**src/rtl/fpa_sched_pkg.sv**
```systemverilog
// Shared constants and tag type for the fpa_sched adder-sharing block.
package fpa_sched_pkg;

    localparam int unsigned FP_W     = 32;
    localparam int unsigned SIGN_BIT = 31;

    // Tag id is sized for the largest supported requester count.
    localparam int unsigned NREQ_MAX = 8;
    localparam int unsigned TAG_ID_W = $clog2(NREQ_MAX);

    localparam logic [FP_W-1:0] FP_ONE  = 32'h3F80_0000;
    localparam logic [FP_W-1:0] FP_ZERO = 32'h0000_0000;

    typedef struct packed {
        logic                valid;
        logic [TAG_ID_W-1:0] id;
    } tag_t;

endpackage

```
**src/rtl/fpa_sched_rr_arbiter.sv**
```systemverilog
// Round-robin arbiter: first requester at or above ptr wins, otherwise lowest index wraps around.
module fpa_sched_rr_arbiter #(
    parameter int unsigned NREQ  = 4,
    parameter int unsigned IDX_W = $clog2(NREQ)
) (
    input  logic [NREQ-1:0]  req,
    input  logic [IDX_W-1:0] ptr,
    output logic [NREQ-1:0]  gnt,
    output logic [IDX_W-1:0] idx,
    output logic             any
);

    logic             hi_found;
    logic             lo_found;
    logic [IDX_W-1:0] hi_idx;
    logic [IDX_W-1:0] lo_idx;

    always_comb begin
        hi_found = 1'b0;
        lo_found = 1'b0;
        hi_idx   = '0;
        lo_idx   = '0;
        // Descending scan so the lowest qualifying index is the last one written.
        for (int i = NREQ - 1; i >= 0; i--) begin
            if (req[i]) begin
                if (i >= int'(ptr)) begin
                    hi_found = 1'b1;
                    hi_idx   = IDX_W'(i);
                end
                lo_found = 1'b1;
                lo_idx   = IDX_W'(i);
            end
        end
    end

    assign any = hi_found | lo_found;
    assign idx = hi_found ? hi_idx : lo_idx;

    always_comb begin
        gnt = '0;
        for (int i = 0; i < NREQ; i++) begin
            gnt[i] = any && (idx == IDX_W'(i));
        end
    end

endmodule

```
**src/rtl/fpa_sched.sv**
```systemverilog
// Shares one fixed-latency FP adder between NREQ requesters with a tag pipeline for routing.
// Optional macro FPA_SUB_EN: req_sub flips operand B's sign on issue (A - B).
module fpa_sched #(
    parameter int unsigned NREQ    = 4,
    parameter int unsigned FPA_LAT = 2,
    parameter int unsigned FP_W    = 32
) (
    input  logic                 clk,
    input  logic                 rst_n,
    input  logic [NREQ-1:0]      req_valid,
    output logic [NREQ-1:0]      req_ready,
    input  logic [NREQ*FP_W-1:0] req_a,
    input  logic [NREQ*FP_W-1:0] req_b,
    input  logic [NREQ-1:0]      req_sub,
    output logic [FP_W-1:0]      fpa_a,
    output logic [FP_W-1:0]      fpa_b,
    input  logic [FP_W-1:0]      fpa_c,
    output logic [NREQ-1:0]      rsp_valid,
    output logic [FP_W-1:0]      rsp_data,
    output logic                 busy
);

    import fpa_sched_pkg::*;

    localparam int unsigned IDX_W = $clog2(NREQ);
    localparam int unsigned NSTG  = FPA_LAT + 1;

    logic [NREQ-1:0]  pending_q;
    logic [NREQ-1:0]  pending_d;
    logic [NREQ-1:0]  elig;
    logic [NREQ-1:0]  gnt;
    logic [NREQ-1:0]  done_oh;
    logic [IDX_W-1:0] ptr_q;
    logic [IDX_W-1:0] ptr_d;
    logic [IDX_W-1:0] gnt_idx;
    logic             issue;
    logic [FP_W-1:0]  op_a;
    logic [FP_W-1:0]  op_b;
    logic [FP_W-1:0]  op_b_eff;
    logic             op_sub;
    tag_t             tag_q [NSTG];
    tag_t             tag_in;
    tag_t             tag_out;

    assign elig = req_valid & ~pending_q;

    fpa_sched_rr_arbiter #(
        .NREQ (NREQ)
    ) u_arb (
        .req (elig),
        .ptr (ptr_q),
        .gnt (gnt),
        .idx (gnt_idx),
        .any (issue)
    );

    assign req_ready = gnt;

    always_comb begin
        op_a   = '0;
        op_b   = '0;
        op_sub = 1'b0;
        for (int i = 0; i < NREQ; i++) begin
            if (gnt[i]) begin
                op_a   = req_a[i*FP_W +: FP_W];
                op_b   = req_b[i*FP_W +: FP_W];
                op_sub = req_sub[i];
            end
        end
    end

`ifdef FPA_SUB_EN
    assign op_b_eff = {op_b[FP_W-1] ^ op_sub, op_b[FP_W-2:0]};
`else
    logic unused_sub;
    assign unused_sub = op_sub;
    assign op_b_eff   = op_b;
`endif

    assign tag_in.valid = issue;
    assign tag_in.id    = TAG_ID_W'(gnt_idx);
    assign tag_out      = tag_q[FPA_LAT];

    always_comb begin
        done_oh = '0;
        for (int i = 0; i < NREQ; i++) begin
            done_oh[i] = tag_out.valid && (tag_out.id == TAG_ID_W'(i));
        end
    end

    // Issue and completion never hit the same requester: issue needs pending clear.
    assign pending_d = (pending_q & ~done_oh) | (issue ? gnt : '0);

    always_comb begin
        ptr_d = ptr_q;
        if (issue) begin
            ptr_d = (gnt_idx == IDX_W'(NREQ - 1)) ? '0 : gnt_idx + IDX_W'(1);
        end
    end

    always_comb begin
        busy = 1'b0;
        for (int s = 0; s < NSTG; s++) begin
            busy = busy | tag_q[s].valid;
        end
    end

    always_ff @(posedge clk or negedge rst_n) begin
        if (!rst_n) begin
            pending_q <= '0;
            ptr_q     <= '0;
            fpa_a     <= '0;
            fpa_b     <= '0;
            rsp_valid <= '0;
            rsp_data  <= '0;
            for (int s = 0; s < NSTG; s++) begin
                tag_q[s] <= '0;
            end
        end else begin
            pending_q <= pending_d;
            ptr_q     <= ptr_d;
            if (issue) begin
                fpa_a <= op_a;
                fpa_b <= op_b_eff;
            end
            rsp_valid <= done_oh;
            if (tag_out.valid) begin
                rsp_data <= fpa_c;
            end
            tag_q[0] <= tag_in;
            for (int s = 1; s < NSTG; s++) begin
                tag_q[s] <= tag_q[s-1];
            end
        end
    end

endmodule

```
**config.mk**
```make
export PLATFORM = ihp-sg13g2
export DESIGN_NAME = fpa_sched
export DESIGN_NICKNAME = d
export VERILOG_FILES = /design/src/rtl/fpa_sched_pkg.sv /design/src/rtl/fpa_sched_rr_arbiter.sv /design/src/rtl/fpa_sched.sv
export SDC_FILE = /design/constraint.sdc
export NUM_CORES = 1
export LEC_CHECK = 0
export ABC_AREA = 0
export BUFFER_PORTS_ARGS = -buffer_cell sg13g2_buf_4
export CORE_ASPECT_RATIO = 0.8
export CORE_MARGIN = 20
export CORE_UTILIZATION = 48
export DETAILED_ROUTE_END_ITERATION = 6
export HOLD_SLACK_MARGIN = 0.12
export PLACE_DENSITY = 0.88
export SYNTH_ARGS = -nofsm -noshare
export SYNTH_HDL_FRONTEND = slang
export SYNTH_SLANG_ARGS = --single-unit
```
**constraint.sdc**
```tcl
create_clock -name clk -period 3.2 [get_ports clk]
set_input_delay 0.48 -clock clk [delete_from_list [all_inputs] [get_ports clk]]
set_output_delay 0.48 -clock clk [all_outputs]
set_load 0.01 [all_outputs]
```
**ihp-sg13g2_excerpts/config.mk**
```make
# Some lines of ihp-sg13g2/config.mk
# The design's config.mk overrides what is set with ?=.
export DONT_USE_CELLS += \
sg13g2_lgcp_1 \
sg13g2_sighold \
sg13g2_slgcp_1 \
sg13g2_dfrbp_2
export IO_PLACER_V ?= Metal2
export IO_PLACER_H ?= Metal3
export CORE_MARGIN ?= 17.5
export PLACE_DENSITY ?= 0.65
export MIN_ROUTING_LAYER    ?= Metal2
export MAX_ROUTING_LAYER    ?= Metal5
```
**ihp-sg13g2_excerpts/tech.lef**
```lef
# Some lines of ihp-sg13g2/lef/sg13g2_tech.lef
LAYER Metal2
  TYPE ROUTING ;
  DIRECTION VERTICAL ;
  PITCH 0.48 ;
  WIDTH 0.20 ;
END Metal2
LAYER Metal3
  TYPE ROUTING ;
  DIRECTION HORIZONTAL ;
  PITCH 0.42 ;
  WIDTH 0.20 ;
END Metal3
LAYER Metal4
  TYPE ROUTING ;
  DIRECTION VERTICAL ;
  PITCH 0.48 ;
  WIDTH 0.20 ;
END Metal4
LAYER Metal5
  TYPE ROUTING ;
  DIRECTION HORIZONTAL ;
  PITCH 0.42 ;
  WIDTH 0.20 ;
END Metal5
# Some lines of ihp-sg13g2/lef/sg13g2_stdcell.lef
SITE CoreSite
  CLASS CORE ;
  SIZE 0.48 BY 3.78 ;
END CoreSite
```
**ihp-sg13g2_excerpts/setRC.tcl**
```tcl
# Some lines of ihp-sg13g2/setRC.tcl
# kohm/um and pF/um, for estimates until the routed wires are extracted.
set_layer_rc -layer Metal2 -resistance 2.53519E-03 -capacitance 1.69121E-04
set_layer_rc -layer Metal3 -resistance 1.54329E-03 -capacitance 1.82832E-04
set_layer_rc -layer Metal4 -resistance 6.31424E-04 -capacitance 1.66454E-04
set_layer_rc -layer Metal5 -resistance 6.84051E-04 -capacitance 8.57431E-05
set_wire_rc -signal -resistance 2.07259E-03 -capacitance 1.73072E-04
set_wire_rc -clock -resistance 2.48603E-03 -capacitance 1.44812E-04
```
**ihp-sg13g2_excerpts/cells.lib**
```liberty
/* An excerpt, not the whole library; the values are those that the flow read. It holds, for a
   selection of cell families, the type with the most total area after synthesis (run 1). It also
   covers part of the worst setup path after layout (run 1). Delay tables are given for some arcs of
   that path, cut to the rows and columns near its slews and loads. Everything else is left out. */
/* ihp-sg13g2/lib/sg13g2_stdcell_typ_1p20V_25C.lib */
library (sg13g2_stdcell_typ_1p20V_25C) {
  delay_model : table_lookup;
  capacitive_load_unit (1,pf);
  leakage_power_unit : "1pW";
  time_unit : "1ns";
  voltage_unit : "1V";
  input_threshold_pct_fall : 50;
  input_threshold_pct_rise : 50;
  nom_temperature : 25;
  nom_voltage : 1.2;
  output_threshold_pct_fall : 50;
  output_threshold_pct_rise : 50;
  slew_lower_threshold_pct_fall : 20;
  slew_lower_threshold_pct_rise : 20;
  slew_upper_threshold_pct_fall : 80;
  slew_upper_threshold_pct_rise : 80;
  operating_conditions (sg13g2_stdcell_typ_1p20V_25C) {
    process : 1;
    temperature : 25;
    voltage : 1.2;
  }
  lu_table_template (TIMING_DELAY_7x7ds1) {
    variable_1 : input_net_transition;
    variable_2 : total_output_net_capacitance;
  }
  cell (sg13g2_a22oi_1) {
    area : 10.8486;
    cell_leakage_power : 138.865;
    pin (Y) {
      direction : "output";
      function : "!((A1*A2)+(B1*B2))";
      max_capacitance : 0.3;
    }
    pin (A1) {
      direction : "input";
      capacitance : 0.00310361;
    }
    pin (A2) {
      direction : "input";
      capacitance : 0.00309569;
    }
    pin (B1) {
      direction : "input";
      capacitance : 0.00303787;
    }
    pin (B2) {
      direction : "input";
      capacitance : 0.00301539;
    }
  }
  cell (sg13g2_buf_1) {
    area : 7.2576;
    pin (X) {
      direction : "output";
      function : "A";
      max_capacitance : 0.3;
      timing () {
        related_pin : "A";
        timing_sense : positive_unate;
        timing_type : combinational;
        cell_fall (TIMING_DELAY_7x7ds1) {
          index_1 ("0.3294, 0.6408");
          index_2 ("0.001, 0.0234, 0.039, 0.0648");
          values ( \
            "0.132725, 0.194589, 0.229552, 0.287209", \
            "0.16867, 0.237272, 0.27227, 0.32979" \
          );
        }
      }
    }
    pin (A) {
      direction : "input";
      capacitance : 0.00226339;
    }
  }
  cell (sg13g2_buf_4) {
    area : 14.5152;
    pin (X) {
      direction : "output";
      function : "A";
      max_capacitance : 1.2;
      timing () {
        related_pin : "A";
        timing_sense : positive_unate;
        timing_type : combinational;
        cell_rise (TIMING_DELAY_7x7ds1) {
          index_1 ("0.0186, 0.0966");
          index_2 ("0.001, 0.0936, 0.156");
          values ( \
            "0.0708627, 0.146472, 0.190494", \
            "0.112562, 0.189354, 0.233147" \
          );
        }
        cell_fall (TIMING_DELAY_7x7ds1) {
          index_1 ("0.0186, 0.0966, 0.174");
          index_2 ("0.001, 0.0936");
          values ( \
            "0.0624446, 0.126646", \
            "0.0998451, 0.165055", \
            "0.124525, 0.191821" \
          );
        }
      }
    }
    pin (A) {
      direction : "input";
      capacitance : 0.00370215;
    }
  }
  cell (sg13g2_dfrbpq_1) {
    area : 48.9888;
    cell_leakage_power : 510.516;
    pin (Q) {
      direction : "output";
      function : "IQ";
      max_capacitance : 0.3;
    }
    pin (CLK) {
      direction : "input";
      capacitance : 0.00276968;
    }
    pin (D) {
      direction : "input";
      capacitance : 0.00141962;
    }
    pin (RESET_B) {
      direction : "input";
      capacitance : 0.00508666;
    }
    ff (IQ,IQN) {
      clear : "RESET_B'";
      clocked_on : "CLK";
      next_state : "D";
    }
  }
  cell (sg13g2_mux2_1) {
    area : 18.144;
    cell_leakage_power : 246.339;
    pin (X) {
      direction : "output";
      function : "(!S*A0)+(S*A1)";
      max_capacitance : 0.3;
    }
    pin (A0) {
      direction : "input";
      capacitance : 0.00278055;
    }
    pin (A1) {
      direction : "input";
      capacitance : 0.00288461;
    }
    pin (S) {
      direction : "input";
      capacitance : 0.00505031;
    }
  }
  cell (sg13g2_nand3_1) {
    area : 9.072;
    pin (Y) {
      direction : "output";
      function : "!(A*B*C)";
      max_capacitance : 0.3;
      timing () {
        related_pin : "C";
        timing_sense : negative_unate;
        timing_type : combinational;
        cell_fall (TIMING_DELAY_7x7ds1) {
          index_1 ("0.0186, 0.0966");
          index_2 ("0.039, 0.0648");
          values ( \
            "0.285443, 0.439264", \
            "0.317191, 0.471129" \
          );
        }
      }
    }
    pin (A) {
      direction : "input";
      capacitance : 0.00287977;
    }
    pin (B) {
      direction : "input";
      capacitance : 0.00300949;
    }
    pin (C) {
      direction : "input";
      capacitance : 0.00297917;
    }
  }
  cell (sg13g2_nand4_1) {
    area : 10.8864;
    pin (Y) {
      direction : "output";
      function : "!(A*B*C*D)";
      max_capacitance : 0.3;
      timing () {
        related_pin : "C";
        timing_sense : negative_unate;
        timing_type : combinational;
        cell_rise (TIMING_DELAY_7x7ds1) {
          index_1 ("0.0186, 0.0966, 0.174");
          index_2 ("0.001, 0.0234");
          values ( \
            "0.0334166, 0.0978735", \
            "0.06469, 0.141592", \
            "0.0828102, 0.177369" \
          );
        }
      }
    }
    pin (A) {
      direction : "input";
      capacitance : 0.00287103;
    }
    pin (B) {
      direction : "input";
      capacitance : 0.00301034;
    }
    pin (C) {
      direction : "input";
      capacitance : 0.00302907;
    }
    pin (D) {
      direction : "input";
      capacitance : 0.00299934;
    }
  }
  cell (sg13g2_nor2b_2) {
    area : 12.7008;
    pin (Y) {
      direction : "output";
      function : "!(A+!B_N)";
      max_capacitance : 0.6;
      timing () {
        related_pin : "B_N";
        timing_sense : positive_unate;
        timing_type : combinational;
        cell_rise (TIMING_DELAY_7x7ds1) {
          index_1 ("0.0186, 0.0966, 0.174");
          index_2 ("0.001, 0.0468");
          values ( \
            "0.0785573, 0.213982", \
            "0.116584, 0.252127", \
            "0.14183, 0.278166" \
          );
        }
      }
    }
    pin (A) {
      direction : "input";
      capacitance : 0.00567165;
    }
    pin (B_N) {
      direction : "input";
      capacitance : 0.00268047;
    }
  }
}
```
Cells and area after synthesis (run 1), for the excerpt's cell types.
Instances and area: dfrbpq_1 (number 115, total area 5633.7 um^2); a22oi_1 (number 128, total area 1388.6 um^2); mux2_1 (number 32, total area 580.6 um^2); buf_4 (number 10, total area 145.2 um^2); buf_1 (number 19, total area 137.9 um^2); nand4_1 (number 3, total area 32.7 um^2); nor2b_2 (number 1, total area 12.7 um^2); nand3_1 (number 1, total area 9.1 um^2); other types (21) (number 202, total area 2260.7 um^2); all cells (number 511, total area 10201.2 um^2).

Worst setup path after layout (run 1), arc by arc. Loads are pin plus wire capacitance. Wire resistance can move a delay away from a plain table lookup.

Kind: in2out. Arrival at the input port: 0.4800 ns.

Arcs: buf_4 (pins A -> X, transitions rise -> rise, wire delay to the input 0.0003 ns, input transition 0.0006 ns, fanout 2, output load 0.0096 pF, cell delay 0.0682 ns, arrival at the output 0.5486 ns); nor2b_2 (pins B_N -> Y, transitions rise -> rise, wire delay to the input 0.0001 ns, input transition 0.0262 ns, fanout 6, output load 0.0283 pF, cell delay 0.1629 ns, arrival at the output 0.7116 ns); nand2_1 (pins B -> Y, transitions rise -> fall, wire delay to the input 0.0002 ns, input transition 0.1346 ns, fanout 2, output load 0.0101 pF, cell delay 0.1127 ns, arrival at the output 0.8245 ns); nand4_1 (pins C -> Y, transitions fall -> rise, wire delay to the input 0.0000 ns, input transition 0.0815 ns, fanout 1, output load 0.0048 pF, cell delay 0.0712 ns, arrival at the output 0.8958 ns); nand3_1 (pins C -> Y, transitions rise -> fall, wire delay to the input 0.0000 ns, input transition 0.0742 ns, fanout 6, output load 0.0417 pF, cell delay 0.3234 ns, arrival at the output 1.2192 ns); buf_1 (pins A -> X, transitions fall -> fall, wire delay to the input 0.0001 ns, input transition 0.3553 ns, fanout 5, output load 0.0328 pF, cell delay 0.2188 ns, arrival at the output 1.4381 ns); buf_4 (pins A -> X, transitions fall -> fall, wire delay to the input 0.0010 ns, input transition 0.1104 ns, fanout 1, output load 0.0146 pF, cell delay 0.1138 ns, arrival at the output 1.5529 ns).

Arrival time: 1.5531 ns. Data required time: 2.7200 ns. Setup slack: 1.1669 ns.

==> results of run 1 <==
-- worst paths after layout --
check	from	to	slack (ns)
setup / recovery	req_valid[2]	req_ready[0]	1.17
min in group asynchronous	rst_n	fpa_b[16]$_DFFE_PN0P_	0.31
hold reg to reg	tag_q[9]$_DFF_PN0_	tag_q[5]$_DFF_PN0_	0.19
hold / removal	tag_q[9]$_DFF_PN0_	tag_q[5]$_DFF_PN0_	0.19
max in group asynchronous	rst_n	rsp_data[9]$_DFFE_PN0P_	2.01
setup reg to reg	ptr_q[1]$_DFFE_PN0P_	fpa_a[20]$_DFFE_PN0P_	1.25
-- power groups by stage --
stage | clock network [W] | logic (W) | registers [W]
2_1_floorplan | 0 | 0.00135 | 0.00328
3_3_place_gp | 0 | 0.00265 | 0.00321
3_5_place_dp | 0 | 0.00275 | 0.00323
4_1_cts | 0.00210 | 0.00280 | 0.00325
5_1_grt | 0.00218 | 0.00302 | 0.00330
6_report | 0.00210 | 0.00283 | 0.00325
-- layer usage --
metal | up-vias | part of all wire [%]
Metal2 | 3210 | 49
Metal1 | 3044 | -
Metal4 | 6 | 4.9
Metal3 | 335 | 46
Metal5 | - | 0.22
-- logic make-up after synthesis --
| group | count (synthesis) |
|---|---|
| flip-flops | 115 |
| multiplexers | 32 |
| buffers and inverters | 119 |
| AO/OA/AOI/OAI | 206 |
| AND/OR/NAND/NOR | 39 |
-- through the flow --
step / instances / hold slack (ns)
after global routing: 1008 / 0.190
after global placement: 946 / 0.184
after detailed placement: 946 / 0.184
after floorplan: 511 / 0.184
final: 1008 / 0.190
after CTS: 1008 / 0.180
-- state kept, by name, summed over array words and instances (netlist names) --
register,flops
fpa_a,32
pending_q,4
fpa_b,32
tag_q,6
rsp_data,32
tag_out,3
rsp_valid,4
ptr_q,2
-- synthesized netlist by cell type, drive strengths merged --
library cell	instances	area, um^2
a22oi	128	1390
dfrbpq	115	5630
inv	67	365
a221oi	66	958
buf	52	789
mux2	32	581
nand2b	9	87.1
nor2b	7	67.1
a21oi	6	54.4
nand2	6	47.2
nor2	5	39.9
o21ai	5	45.4
nand4	3	32.7
nor4	2	21.8
or2	2	18.1
a21o	1	12.7
and2	1	9.07
and3	1	12.7
nand3	1	9.07
nor3	1	16.3
or3	1	12.7
-- final cells by class --
type | count | area (um^2)
clock inverters | 13 | 70.8
fillers | 637 | 2880
flip-flops and latches | 115 | 5630
inverters | 67 | 365
clock buffers | 49 | 1500
multi-input cells | 277 | 3420
repair buffers | 487 | 6420
==> impl_metrics.csv, run 1 <==
group,metric,value,unit
setup_path,start_kind,"primary input",
place,dpl.hpwl,32.3,mm
die,dieArea,0.0346,mm^2
timing,finalSetupTns,0,ns
clock_tree,cts_htree_levels,5,
timing,finClkSkew,0.00910,ns
setup_path,ff2ff_path_depth,9,
synth,synth_compound_area_share,24.1,%
setup_path,worstPathRequired,2.72,ns
clock_tree,ctsHoldBuffers,0,
pwr,seqPwrFrac,39.7,%
synth,synth_comb_area_leader,"compound AO/OA/AOI/OAI gates",
clock_tree,cts_buffers,49,
place,pre_cts_slack,1.05,ns
setup_path,cpMaxStageDelayCell,"nand3_1",
detailed_routing,first_pass_iters,4,
grt,grt_pass1_vias,6784,
synth,synth_area,0.0102,mm^2
detailed_routing,vias,6595,
pwr,power_leakage,390,nW
timing,rsz0062_at_grt,"false",
final_layout,stdcell_area,0.0174,mm^2
synth,synth-xor-area-share,0,%
final_layout,final_cell_mix,"buf_4, a22oi_1, dfrbpq_1, buf_1, inv_1",
die,core,0.0203,mm^2
timing,drv_fanout,1,
setup_path,critPathKind,"in -> out",
grt,grt.metal4_usage,0.651,%
synth,synthSimpleGateAreaFrac,3.66,%
pwr,pwr_density_cell,469,mW/mm^2
clock_tree,cts_resized,0,
min_path,hp-class,"reg -> reg",
die,die_y,170,um
detailed_routing,route.metal3.wl,18.5,mm
clock_tree,clock_latency,0.37,ns
grt,grt_busiest_layer,"Metal2",
grt,antenna_found_initial,0,
clock_tree,clk_pin_slew_worst_paths,0.02,ns
clock_tree,cts_tree,"done",
outcome,outcome,"finished, violations left",
clock_tree,clock-sinks,115,
pwr,internal-power,0.00585,W
grt,grt_overflow,0,
final_layout,final_core_util,85.8,%
grt,grt_max_degree,17,
final_layout,final_nets,1295,
detailed_routing,drt-metal2-wl,19.5,mm
synth,synthCells,511,
grt,gr-usage-all-layers,15.0,%
pwr,max-vdd-ir-drop,29.0,mV
outcome,violations,"fanout limit",
synth,synth_mux_area_share,5.69,%
setup_path,cp_common_cell,"buf_4",
final_layout,final_common_cell,"buf_4",
pwr,power_switching,0.00233,W
clock_tree,post-cts-setup-buffers,0,
place,gp_congestion,0.679,
synth,syn-num-nets,809,
final_layout,drive_above_1_share,44.9,%
synth,ys_ff_latch,115,
grt,grt_pass1_wl,56.6,mm
setup_path,path_max_fanout,6,
place,port_buffers,398,
timing,hold_viol,0,
die,rows,33,
pwr,p_total,0.00817,W
synth,synth.distinct_cells,29,
synth,avgSynthCellArea,20.0,um^2
die,die_x,203,um
die,start_util,50.3,%
pwr,switching_share,28.5,%
detailed_routing,wl_metal4,1.95,mm
setup_path,crit_arrival,1.55,ns
timing,min_period,2.03,ns
detailed_routing,first_iter_violations,403,
synth,yosysWarnings,1,
pwr,p_clk_share,25.7,%
synth,seq_area_frac_synth,55.2,%
die,taps,0,
timing,period_share,63.5,%
flow_run,maxCapViolations,0,
detailed_routing,routed_wl,40.1,mm
clock_tree,clk_path_buf_depth,3,
timing,drv_slew,0,
timing,setup_slack,1.17,ns
grt,grt_util_metal2,36.6,%
detailed_routing,postRouteAntennaNets,0,
setup_path,crit_path_cell_trace,"buf_4, nor2b_2, nand2_1, nand4_1, nand3_1, buf_1, buf_4",
min_path,whs_path_depth,0,
setup_path,critical-path-top-delay-family,"simple AND/OR/NAND/NOR gates",
setup_path,slowest_delay,0.32,ns
final_layout,n_antenna_cell,0,
detailed_routing,drc,0,
pwr,p_comb_share,34.6,%
detailed_routing,wire_per_inst,39.8,um
grt,use_metal3,24.4,%
place,dpl-instance-area,0.0158,mm^2
final_layout,syn2layout_area_growth,70.6,%
die,io-pin-count,403,
setup_path,cp_num_cells,7,
clock_tree,cts_root_buf,"buf_8",
setup_path,endpoint_kind,"primary output",
detailed_routing,viasPerCell,6.54,
timing,tightest_slew,0.355,ns
setup_path,crit_buf_inv,3,
timing,max_slew_margin,85.8,%
timing,setup_viol,0,
timing,fmax,492,MHz
Note: power is estimated with default switching activity, not from simulation.
==> run 2, diff against run 1 <==
--- a/config.mk
+++ b/config.mk
@@ -9,10 +9,10 @@
 export BUFFER_PORTS_ARGS = -buffer_cell sg13g2_buf_4
 export CORE_ASPECT_RATIO = 0.8
 export CORE_MARGIN = 20
-export CORE_UTILIZATION = 48
+export CORE_UTILIZATION = 45
 export DETAILED_ROUTE_END_ITERATION = 6
 export HOLD_SLACK_MARGIN = 0.12
-export PLACE_DENSITY = 0.88
+export PLACE_DENSITY = 0.83
 export SYNTH_ARGS = -nofsm -noshare
 export SYNTH_HDL_FRONTEND = slang
 export SYNTH_SLANG_ARGS = --single-unit
==> constraint.sdc (replaced) <==
create_clock -name clk -period 2.02 [get_ports clk]
set_input_delay 0.303 -clock clk [delete_from_list [all_inputs] [get_ports clk]]
set_output_delay 0.303 -clock clk [all_outputs]
set_load 0.01 [all_outputs]
==> run 2 against run 1 <==
Effect of this change:
- critical endpoint is now req_ready[1]
- critical path depth fell by 1
- flip-flop and latch count did not move
- first-iteration DRC count rose by 9.9%
- clock power rose by 59%
- worst setup slack got worse by 1.0 ns
- critical path type is now reg -> out
- core utilization fell by 3.0 points
- sequential power rose by 59%
- the flow still finishes with violations (fanout limit)
- hold slack got worse by 0.049 ns
- final area rose by 2.6%
- die area rose by 5.2%
- sequential share of layout area fell by 0.82 points
==> impl_metrics.csv, run 2 (synthesized netlist as in run 1, its figures left out) <==
group,metric,value,unit
outcome,outcome,"finished, violations left",
timing,drv_fanout,1,
timing,setup_viol,0,
setup_path,start_kind,"register",
setup_path,critPathKind,"reg -> out",
detailed_routing,first_pass_iters,4,
place,gp_congestion,0.666,
die,start_util,47.3,%
place,dp.cells,952,
die,rows,34,
timing,max_slew_margin,89.7,%
outcome,violations,"fanout limit",
timing,hold_viol,0,
detailed_routing,wire_per_inst,39.7,um
detailed_routing,drc,0,
timing,whs,0.141,ns
pwr,max-vdd-ir-drop,14.3,mV
timing,finClkSkew,0.0114,ns
die,taps,0,
detailed_routing,viasPerCell,6.36,
grt,grt_busiest_layer,"Metal2",
flow_run,maxCapViolations,0,
final_layout,stdcell_count,1032,
detailed_routing,route.metal3.wl,19.9,mm
timing,finalSetupTns,0,ns
clock_tree,cts_resized,0,
min_path,hp-class,"in -> reg",
setup_path,worstPathRequired,1.72,ns
final_layout,drive_above_1_share,45.6,%
clock_tree,cts_tree,"done",
setup_path,path_max_fanout,8,
timing,period_share,93.8,%
die,die_y,175,um
grt,antenna_found_initial,0,
die,io-pin-count,403,
grt,grt_util_metal2,32.6,%
detailed_routing,routed_wl,41.0,mm
final_layout,final_common_cell,"buf_4",
clock_tree,cts_htree_levels,5,
timing,min_period,1.90,ns
final_layout,syn2layout_area_growth,75.1,%
die,dieArea,0.0364,mm^2
detailed_routing,vias,6568,
grt,grt_max_degree,17,
grt,grt.metal4_usage,0.193,%
timing,tightest_slew,0.258,ns
die,die_x,208,um
setup_path,crit_arrival,1.59,ns
final_layout,reg_top3,"fpa_a (32), fpa_b (32), rsp_data (32)",
clock_tree,cts_buffers,49,
die,core,0.0216,mm^2
grt,grt_pass1_wl,56.4,mm
grt,gr-usage-all-layers,14.3,%
place,dpl.hpwl,32.1,mm
clock_tree,cts_root_buf,"buf_8",
detailed_routing,drt-metal2-wl,19.1,mm
detailed_routing,first_iter_violations,443,
clock_tree,clock-sinks,115,
pwr,power_leakage,450,nW
final_layout,ff_latch_area,0.00563,mm^2
clock_tree,clk_path_buf_depth,3,
timing,fmax,528,MHz
detailed_routing,postRouteAntennaNets,0,
grt,use_metal3,24.9,%
final_layout,n_antenna_cell,0,
place,pre_cts_slack,0.297,ns
grt,grt_pass1_vias,6744,
final_layout,final_nets,1319,
clock_tree,clock_latency,0.36,ns
timing,drv_slew,0,
timing,setup_slack,0.125,ns
grt,grt_overflow,0,
final_layout,multi_input_area,0.00342,mm^2
place,port_buffers,398,
pwr,pwr_density_cell,736,mW/mm^2
setup_path,endpoint_kind,"primary output",
clock_tree,clk_pin_slew_worst_paths,0.03,ns
timing,rsz0062_at_grt,"false",
detailed_routing,wl_metal4,1.90,mm
final_layout,fillCellCount,745,
final_layout,final_cell_mix,"buf_4, a22oi_1, dfrbpq_1, inv_1, buf_1",
[run 2: area by class of cell]
| class | count | area share (%) |
|---|---|---|
| clock buffer | 49 | 8.42 |
| multi-input combinational | 277 | 19.1 |
| inverter | 67 | 2.04 |
| timing repair buffer | 511 | 38.5 |
| sequential | 115 | 31.5 |
| clock inverter | 13 | 0.396 |
[run 2: final timing paths]
check | start | end | slack, ns | depth (start not counted)
worst max-delay path | pending_q[3]$_DFF_PN0_ | req_ready[1] | 0.12 | 6
worst min-delay path | fpa_c[3] | rsp_data[3]$_DFFE_PN0P_ | 0.14 | 2
max in group asynchronous | rst_n | rsp_data[10]$_DFFE_PN0P_ | 1.16 | 4
min in group asynchronous | rst_n | rsp_data[23]$_DFFE_PN0P_ | 0.28 | 2
worst max register to register | ptr_q[1]$_DFFE_PN0P_ | fpa_b[22]$_DFFE_PN0P_ | 0.32 | 8
worst min register to register | tag_q[4]$_DFF_PN0_ | tag_out[0]$_DFF_PN0_ | 0.19 | 0
[run 2: through the flow]
step	util [%]	power, W	cell area (um^2)
floorplan	-	0.00734	10200
global placement	74.1	0.00942	16000
detailed placement	74.1	0.00961	16000
CTS	82.2	0.0130	17700
global route	82.8	0.0136	17900
finish	82.8	0.0132	17900
[run 2: repair_timing]
item                                   in CTS  in global routing
hold buffers                               10                  8
setup buffers                               0                  0
endpoints found under the hold margin      10                  8
[run 2: power by group]
part | total (W) | internal, W | switching (W)
Clock | 0.00333 | 0.00236 | 0.000972
Combinational | 0.00466 | 0.00234 | 0.00232
Sequential | 0.00516 | 0.00469 | 0.000468
[run 2: per-layer routing]
layer	up-vias	part of all wire [%]
Metal1	3091	-
Metal2	3173	47
Metal3	296	49
Metal4	8	4.6
Metal5	-	0.063
[run 2: worst max-delay path, cell delays in order (launching register included)]
cell	delay [ns]
dfrbpq_1	0.20
nand2b_1	0.17
nand2_1	0.08
a221oi_1	0.21
buf_2	0.21
buf_1	0.20
buf_4	0.15
==> run 3, diff against run 2 <==
--- a/config.mk
+++ b/config.mk
@@ -11,6 +11,7 @@
 export CORE_MARGIN = 20
 export CORE_UTILIZATION = 45
 export DETAILED_ROUTE_END_ITERATION = 6
+export GPL_TIMING_DRIVEN = 0
 export HOLD_SLACK_MARGIN = 0.12
 export PLACE_DENSITY = 0.83
 export SYNTH_ARGS = -nofsm -noshare
==> run 3 against run 2 <==
Effect of this change:
- the run still ends with fanout limit unresolved
- combinational power is 9.4% higher
- largest power group unchanged
- die area stayed put
- critical endpoint is now fpa_b[14]$_DFFE_PN0P_
- fmax is 0.85% higher
- highest routed layer unchanged
- hold slack worse by 0.0027 ns
- core utilization is 2.9 points higher
- global-route usage is 0.77 points higher
- final cell count is 3.2% higher
- count of clock-buffer cells in the layout stayed put
==> impl_metrics.csv, run 3 (synthesized netlist as in run 1, its figures left out) <==
group,metric,value,unit
outcome,outcome,"finished, violations left",
outcome,violations,"fanout limit",
setup_path,critPathKind,"reg -> reg",
clock_tree,clock-sinks,115,
setup_path,path_max_fanout,8,
die,taps,0,
place,port_buffers,398,
pwr,pwr_density_cell,736,mW/mm^2
grt,antenna_found_initial,0,
grt,gr-usage-all-layers,15.0,%
detailed_routing,first_iter_violations,567,
grt,grt_pass1_wl,58.9,mm
setup_path,crit_arrival,2.11,ns
die,rows,34,
final_layout,fillCellCount,703,
timing,drv_slew,0,
timing,whs,0.138,ns
setup_path,start_kind,"register",
die,die_y,175,um
detailed_routing,viasPerCell,6.59,
timing,finClkSkew,0.0103,ns
final_layout,drive_above_1_share,45.6,%
clock_tree,cts_tree,"done",
die,core,0.0216,mm^2
timing,min_period,1.88,ns
timing,tightest_slew,0.338,ns
detailed_routing,postRouteAntennaNets,0,
detailed_routing,wire_per_inst,41.2,um
pwr,power_leakage,427,nW
timing,max_slew_margin,86.5,%
clock_tree,clk_pin_slew_worst_paths,0.02,ns
setup_path,worstPathRequired,2.25,ns
setup_path,endpoint_kind,"register",
detailed_routing,routed_wl,43.9,mm
grt,grt_pass1_vias,7002,
final_layout,syn2layout_area_growth,81.1,%
timing,rsz0062_at_grt,"false",
timing,hold_viol,0,
pwr,p_total,0.0136,W
clock_tree,cts_htree_levels,5,
timing,period_share,93.0,%
clock_tree,cts_buffers,49,
grt,grt_overflow,0,
clock_tree,cts_root_buf,"buf_8",
clock_tree,clk_path_buf_depth,3,
die,die_x,208,um
final_layout,final_cell_mix,"buf_4, a22oi_1, dfrbpq_1, buf_1, inv_1",
final_layout,final_core_util,85.6,%
grt,grt_max_degree,17,
final_layout,final_common_cell,"buf_4",
detailed_routing,vias,7014,
final_layout,n_antenna_cell,0,
die,io-pin-count,403,
timing,drv_fanout,1,
final_layout,final_nets,1352,
clock_tree,clock_latency,0.37,ns
min_path,hp-class,"in -> reg",
flow_run,maxCapViolations,0,
die,dieArea,0.0364,mm^2
pwr,max-vdd-ir-drop,19.7,mV
place,dpl.hpwl,33.9,mm
place,gp_congestion,0.684,
final_layout,reg_top3,"fpa_a (32), fpa_b (32), rsp_data (32)",
timing,finalSetupTns,0,ns
timing,fmax,532,MHz
timing,setup_viol,0,
detailed_routing,first_pass_iters,4,
detailed_routing,drc,0,
die,start_util,47.3,%
run 3: cell types whose count changed in the layout (fill, tap and decap cells not counted):
cell           before  now
dlygate4sd3_1      18   27
buf_16             16   23
buf_1              76   85
buf_2              12   14
buf_8              38   36
buf_4             400  408
run 3: layout make-up:
class                      instances  area [um^2]  share of cell area [%]
inverter                          67          365                    1.97
multi-input combinational        277         3420                    18.5
buffer                            52          789                    4.27
timing repair buffer             492         6710                    36.3
clock buffer                      49         1500                    8.14
sequential                       115         5630                    30.5
clock inverter                    13         70.8                   0.383
run 3: report_power, final:
group,internal [W],switching [W]
logic,0.00260,0.00250
clock network,0.00236,0.000999
registers,0.00469,0.000458
run 3: metrics by stage:
step / instances / cell area [um^2] / worst slack, ns
2_1_floorplan: 511 / 10200 / 0.796
3_3_place_gp: 909 / 16000 / 0.527
3_5_place_dp: 970 / 16400 / 0.00540
4_1_cts: 1039 / 18100 / 0.164
5_1_grt: 1065 / 18500 / 0.0588
6_report: 1065 / 18500 / 0.140
run 3: routing by layer:
metal,up-vias,global-route usage (%),wire length [um]
Metal5,-,0.185,445
Metal4,31,0.566,2640
Metal3,401,25.4,20700
Metal2,3416,34.8,20100
Metal1,3166,-,-
run 3: final timing paths:
path,cells past startpoint,slack (ns),start,end
worst max register to register,11,0.14,ptr_q[1]$_DFFE_PN0P_,fpa_b[14]$_DFFE_PN0P_
max in group asynchronous,5,0.90,rst_n,rsp_valid[1]$_DFF_PN0_
worst max-delay path,11,0.14,ptr_q[1]$_DFFE_PN0P_,fpa_b[14]$_DFFE_PN0P_
worst min-delay path,2,0.14,fpa_c[1],rsp_data[1]$_DFFE_PN0P_
min in group asynchronous,3,0.46,rst_n,fpa_b[9]$_DFFE_PN0P_
worst min register to register,0,0.19,tag_q[5]$_DFF_PN0_,tag_out[1]$_DFF_PN0_
run 3: worst max-delay path, cell delays in order (launching register included):
cell      delay (ns)
dfrbpq_1        0.21
buf_4           0.11
buf_1           0.16
nand4_1         0.12
nand3_1         0.07
buf_2           0.10
buf_8           0.08
buf_1           0.26
buf_4           0.19
buf_1           0.17
a22oi_1         0.15
a22oi_1         0.10
run 3: what timing repair did:
action,in CTS,in global routing
resized for setup,0,1
endpoints found under the hold margin,7,20
setup buffers,0,0
hold buffers,7,20
endpoints found under the setup margin,0,2
